--- config.mk ---
export PLATFORM = ihp-sg13g2
export DESIGN_NAME = lse_mult_simd_pipe
export DESIGN_NICKNAME = d
export VERILOG_FILES = /design/src/rtl/lse_pkg.sv /design/src/rtl/lse_lane_sat.sv /design/src/rtl/lse_mult_simd_pipe.sv
export SDC_FILE = /design/constraint.sdc
export NUM_CORES = 1
export LEC_CHECK = 0
export CORE_ASPECT_RATIO = 1.25
export CORE_MARGIN = 17
export CORE_UTILIZATION = 44
export CTS_CLUSTER_DIAMETER = 120
export DETAILED_ROUTE_END_ITERATION = 8
export DONT_BUFFER_PORTS = 1
export GPL_TIMING_DRIVEN = 0
export PLACE_DENSITY = 0.61
export REMOVE_ABC_BUFFERS = 1
export SYNTH_ARGS = -nofsm -noshare
export SYNTH_HDL_FRONTEND = slang
export SYNTH_SLANG_ARGS = --single-unit
--- constraint.sdc ---
create_clock -name clk -period 1.7 [get_ports clk]
set_clock_uncertainty 0.1 [all_clocks]
set_input_delay 0.085 -clock clk [delete_from_list [all_inputs] [get_ports clk]]
set_output_delay 0.085 -clock clk [all_outputs]
set_load 0.02 [all_outputs]
--- src/rtl/lse_pkg.sv ---
// Shared types and constants for the log-space SIMD multiplier pipeline.
package lse_pkg;

    localparam int DATA_W    = 24;
    localparam int LANE_W_1X = 24;
    localparam int LANE_W_2X = 12;
    localparam int LANE_W_4X = 6;

    typedef enum logic [1:0] {
        MODE_1X24    = 2'b00,
        MODE_2X12    = 2'b01,
        MODE_4X6     = 2'b10,
        MODE_ILLEGAL = 2'b11
    } simd_mode_e;

    // Raw lane sums, each one bit wider than its lane so the carry-out survives.
    typedef struct packed {
        logic [LANE_W_1X:0]            s24;
        logic [1:0][LANE_W_2X:0]       s12;
        logic [3:0][LANE_W_4X:0]       s6;
    } lane_sums_t;

    // Lanes that exist in a given mode; the illegal mode computes as one 24-bit lane.
    function automatic logic [3:0] lane_ovf_mask(input simd_mode_e mode);
        case (mode)
            MODE_2X12: return 4'b0011;
            MODE_4X6:  return 4'b1111;
            default:   return 4'b0001;
        endcase
    endfunction

endpackage

--- src/rtl/lse_lane_sat.sv ---
// Selects the active lane sums for the mode and saturates or wraps each lane.
module lse_lane_sat
    import lse_pkg::*;
#(
    parameter int SAT_EN = 1
) (
    input  lane_sums_t        sums,
    input  simd_mode_e        mode,
    output logic [DATA_W-1:0] result,
    output logic [3:0]        lane_ovf
);

    logic [3:0] carry;

    // Per-lane carry extraction and saturate/wrap selection.
    always_comb begin
        // NOTE: defaults first so every path assigns every output and no latch is inferred.
        carry  = '0;
        result = '0;
        case (mode)
            MODE_2X12: begin
                for (int k = 0; k < 2; k++) begin
                    carry[k] = sums.s12[k][LANE_W_2X];
                    result[k*LANE_W_2X +: LANE_W_2X] = ((SAT_EN != 0) && carry[k])
                        ? '1 : sums.s12[k][LANE_W_2X-1:0];
                end
            end
            MODE_4X6: begin
                for (int k = 0; k < 4; k++) begin
                    carry[k] = sums.s6[k][LANE_W_4X];
                    result[k*LANE_W_4X +: LANE_W_4X] = ((SAT_EN != 0) && carry[k])
                        ? '1 : sums.s6[k][LANE_W_4X-1:0];
                end
            end
            default: begin
                carry[0] = sums.s24[LANE_W_1X];
                result   = ((SAT_EN != 0) && carry[0]) ? '1 : sums.s24[LANE_W_1X-1:0];
            end
        endcase
        lane_ovf = carry & lane_ovf_mask(mode);
    end

endmodule

--- src/rtl/lse_mult_simd_pipe.sv ---
// Two-stage valid/ready pipeline around the SIMD lane adder with an overflow-event counter.
module lse_mult_simd_pipe
    import lse_pkg::*;
#(
    parameter int SAT_EN = 1,
    parameter int CNT_W  = 16
) (
    input  logic              clk,
    input  logic              rst,
    input  logic              in_valid,
    output logic              in_ready,
    input  logic [DATA_W-1:0] operand_a,
    input  logic [DATA_W-1:0] operand_b,
    input  logic [1:0]        simd_mode,
    output logic              out_valid,
    input  logic              out_ready,
    output logic [DATA_W-1:0] result,
    output logic [3:0]        lane_ovf,
    output logic              mode_err,
    input  logic              ovf_clr,
    output logic [CNT_W-1:0]  ovf_count
);

    logic              s1_valid;
    logic [DATA_W-1:0] s1_a;
    logic [DATA_W-1:0] s1_b;
    simd_mode_e        s1_mode;
    logic              s1_adv;
    logic              s2_adv;
    logic              deliver;
    lane_sums_t        sums;
    logic [DATA_W-1:0] sat_result;
    logic [3:0]        sat_ovf;

    assign s2_adv   = !out_valid || out_ready;
    assign s1_adv   = s2_adv || !s1_valid;
    assign in_ready = s1_adv;
    assign deliver  = out_valid && out_ready;

    // Stage-1 occupancy.
    always_ff @(posedge clk or posedge rst) begin
        if (rst) begin
            s1_valid <= 1'b0;
        end else if (s1_adv) begin
            s1_valid <= in_valid;
        end
    end

    // Stage-1 operand capture.
    // NOTE: pure data registers qualified by s1_valid need no reset.
    always_ff @(posedge clk) begin
        if (s1_adv && in_valid) begin
            s1_a    <= operand_a;
            s1_b    <= operand_b;
            s1_mode <= simd_mode_e'(simd_mode);
        end
    end

    // Lane sums for every lane width; the mode picks which set is used.
    always_comb begin
        sums     = '0;
        sums.s24 = {1'b0, s1_a} + {1'b0, s1_b};
        for (int k = 0; k < 2; k++) begin
            sums.s12[k] = {1'b0, s1_a[k*LANE_W_2X +: LANE_W_2X]}
                        + {1'b0, s1_b[k*LANE_W_2X +: LANE_W_2X]};
        end
        for (int k = 0; k < 4; k++) begin
            sums.s6[k] = {1'b0, s1_a[k*LANE_W_4X +: LANE_W_4X]}
                       + {1'b0, s1_b[k*LANE_W_4X +: LANE_W_4X]};
        end
    end

    lse_lane_sat #(.SAT_EN(SAT_EN)) u_lane_sat (
        .sums     (sums),
        .mode     (s1_mode),
        .result   (sat_result),
        .lane_ovf (sat_ovf)
    );

    // Stage-2 output register; holds while downstream stalls.
    always_ff @(posedge clk or posedge rst) begin
        if (rst) begin
            out_valid <= 1'b0;
            result    <= '0;
            lane_ovf  <= '0;
            mode_err  <= 1'b0;
        end else if (s2_adv) begin
            out_valid <= s1_valid;
            if (s1_valid) begin
                result   <= sat_result;
                lane_ovf <= sat_ovf;
                mode_err <= (s1_mode == MODE_ILLEGAL);
            end
        end
    end

    // Saturating count of delivered beats with any lane overflow; clear wins.
    always_ff @(posedge clk or posedge rst) begin
        if (rst) begin
            ovf_count <= '0;
        end else if (ovf_clr) begin
            ovf_count <= '0;
        end else if (deliver && (|lane_ovf) && (ovf_count != '1)) begin
            ovf_count <= ovf_count + CNT_W'(1);
        end
    end

endmodule

==> results.cfg <==
[layout]
mostFrequentLayoutCell = buf_1
diodes = 0
fillers = 1384
nNetsFinal = 967
fin_util_pct = 54.96
syn_to_final_growth_pct = 22.09
mostFrequentLayoutCells = buf_1, dfrbpq_1, o21ai_1
drive_gt1_share_pct = 11.24

[timing]
slew_headroom_pct = 86.32
finalCritPeriodShare_pct = 115.0
rsz0062_at_grt = yes
worst_pin_slew_ps = 342.9
finalSetupViolCount = 25
fmax_ghz = 0.5116
worst_slack_ps = -254.5
fin_crit_ps = 1954
report.final.slew_viol_count = 0
drv_fanout = 1
hold_viol = 0

[pwr]
clkPwrFrac_pct = 25.4
pwr-share-comb_pct = 25.9
ir_drop_v = 0.01030
p_leak_nw = 820.3
total_power_w = 0.008495
switchingPower_w = 0.002362
seq_power_share_pct = 48.7
switching_share_pct = 27.81
p_int_w = 0.006132
p_per_area_mw_per_mm2 = 604.1

[die]
fp.coreArea_mm2 = 0.02558
die_h_um = 214.9
taps = 0
ioPinCount = 102
initial_core_util_pct = 45.02
die_x_um = 178.7
rows = 47
dieArea_mm2 = 0.03840

[grt]
grt-ovfl-total = 0
metal4_usage_pct = 0
grt.metal3_usage_pct = 13.00
grt_util_all_layers_pct = 8.373
use_metal2_pct = 21.35
grt_pass1_wl_um = 37000
antenna_found_initial = 0
grt_max_degree = 17
first_global_vias = 5551
grt_busiest_layer = Metal2

[setup_path]
r2r-start = s1_b[0]$_DFFE_PP_
critical-path-slowest-cell = a22oi_1
startpoint = s1_b[0]$_DFFE_PP_
endpoint = result[23]$_DFFE_PP0P_
crit_path_frequent_cell = o21ai_1
crit_path_max_fanout = 4
r2r_end = result[23]$_DFFE_PP0P_
crit_required_ps = 1770
cp-start-kind = flip-flop
max_stage_delay_ps = 220
reg2regPathDepth = 10
timing_worst_setup_path_type = flip-flop to flip-flop
critical_path.cell_chain = and2_2 -> o21ai_1 -> a22oi_1 -> a221oi_1 -> o21ai_1 -> nand4_1 -> o21ai_1 -> buf_2 -> mux2_1 -> o21ai_1
endpoint_kind = flip-flop
critPathArrivalTime_ps = 2030
r2r_setup_slack_ps = -250

[routing]
wl_metal4_um = 935
drt_first_iter_violations = 392
viasPerCell = 6.144
ant_nets = 0
dr.pass1.iters = 5
wl_metal2_um = 12470
drc = 0
totalWireLength_um = 24110
avgRoutedWirePerCell_um = 26.07
via_count = 5683
wl_metal3_um = 10690

[outcome]
status = finished with violations
violations = max-fanout violations, negative setup slack

[clock_tree]
cts_max_path_buffers = 2
clkTransAtPathRegs_ps = 30
clock-sinks = 97
cts_made_buffers = 17
cts_root_buf = buf_8
htreeDepth = 4
cts_tree = done
clock_latency_ps = 300

[logic_synthesis]
ys_ff_latch = 97
synth_area_mm2 = 0.01152
synthFlopType = dfrbpq_1
avgSynthCellArea_um2 = 15.71
synth_cell_types = 38
syn_inst = 733
yosysWarnings = 1
yosysSeqAreaShare_pct = 41.26

[run]
cap_violations = 0

[placed_design]
place_hpwl_um = 18020
port_buffers = 0
routabilityCongestion = 0.5040

[min_path]
hp-class = input pin to flip-flop
## state kept, by name, indices dropped and copies added (netlist names)
name / count
mode_err: 1
s1_mode: 2
s1_valid: 1
s1_a: 24
lane_ovf: 4
out_valid: 1
result: 24
s1_b: 24
ovf_count: 16
## area by class of cell
| type | instances | area (um^2) | share of cell area [%] |
|---|---|---|---|
| inverter | 44 | 241.3 | 1.716 |
| clock buffer | 17 | 749.3 | 5.329 |
| sequential | 97 | 4790 | 34.06 |
| timing repair buffer | 177 | 1974 | 14.04 |
| multi-input combinational | 525 | 5862 | 41.69 |
| tie | 50 | 362.9 | 2.581 |
| clock inverter | 15 | 81.65 | 0.5806 |
## through the flow
stage | area (um^2) | hold WS (ps) | setup TNS, ps | worst slack (ps) | cells
after global placement | 11140 | 47.32 | -62470 | -972.3 | 716
final | 14060 | 11.14 | -4778 | -254.5 | 925
after global routing | 14060 | 2.935 | -8587 | -389.5 | 925
after floorplan | 11140 | 37.72 | -20590 | -318.2 | 716
after CTS | 13910 | 26.44 | -5240 | -255.0 | 915
after detailed placement | 11440 | 50.50 | -20170 | -968.9 | 757
## power by group through the flow
| stage | Combinational, W | Clock, W | Sequential [W] |
|---|---|---|---|
| 6_report | 0.00220 | 0.00216 | 0.00413 |
| 5_1_grt | 0.00242 | 0.00228 | 0.00420 |
| 4_1_cts | 0.00212 | 0.00220 | 0.00415 |
| 3_5_place_dp | 0.00175 | 0 | 0.00416 |
| 3_3_place_gp | 0.00165 | 0 | 0.00420 |
| 2_1_floorplan | 0.00136 | 0 | 0.00405 |
## timing repair
item / 4_1_cts / 5_1_grt
hold buffers: 54 / 0
endpoints found under the hold margin: 68 / 0
pin swaps: 48 / 31
setup endpoints to repair: 58 / 47
setup buffers: 72 / 16
gates resized for setup: 57 / 24
## worst max-delay path, delay by kind of cell (launching register included)
kind,cells,cell delay (ps)
AND/OR/NAND/NOR,2,340
flip-flops,1,200
buffers and inverters,1,120
AO/OA/AOI/OAI,6,900
multiplexers,1,170
## layer usage
layer / vias up / share of wire [%]
Metal5: - / 0.066
Metal2: 2574 / 52
Metal3: 177 / 44
Metal4: 4 / 3.9
Metal1: 2928 / -
## worst min path at each step
stage | start | to | slack [ps] | depth (start not counted)
after floorplan | ovf_clr | ovf_count[15]$_DFFE_PP0P_ | 40 | 1
after global placement | ovf_clr | ovf_count[2]$_DFFE_PP0P_ | 50 | 1
after detailed placement | ovf_clr | ovf_count[1]$_DFFE_PP0P_ | 50 | 1
after CTS | in_valid | s1_b[21]$_DFFE_PP_ | 30 | 3
after global routing | in_valid | s1_mode[0]$_DFFE_PP_ | 3 | 3
final | in_valid | s1_b[21]$_DFFE_PP_ | 10 | 3
## cells by family after synthesis
logic type | share of synthesized area (%)
flops | 41.26
mux | 8.822
buf+inv | 8.476
xor+xnor | 7.436
other cells | 0.06302
compound gates | 14.69
simple gates | 19.25
## synth_stat cells, types with 2 or more instances
library cell | n | area (um^2)
buf_2 | 20 | 181.4
and2_1 | 22 | 199.6
nand3b_1 | 3 | 38.10
and4_1 | 5 | 72.58
nor2_2 | 3 | 32.66
or2_1 | 11 | 99.79
inv_1 | 43 | 234.1
a21o_1 | 18 | 228.6
buf_4 | 13 | 188.7
buf_16 | 2 | 90.72
mux2_1 | 56 | 1016
nand2_1 | 46 | 333.8
nor3_1 | 17 | 154.2
dfrbpq_1 | 97 | 4752
buf_8 | 3 | 70.76
o21ai_1 | 59 | 535.2
xor2_1 | 28 | 406.4
buf_1 | 28 | 203.2
nand3_1 | 41 | 372.0
a21oi_1 | 40 | 362.9
nand2_2 | 2 | 21.77
nand4_1 | 9 | 97.98
a22oi_1 | 28 | 303.8
and3_1 | 11 | 139.7
nor2b_1 | 7 | 63.50
xnor2_1 | 31 | 450.0
or3_1 | 3 | 38.10
a221oi_1 | 18 | 261.3
nand2b_1 | 13 | 117.9
nor2_1 | 48 | 348.4
Note: power is estimated with default switching activity, not from simulation.
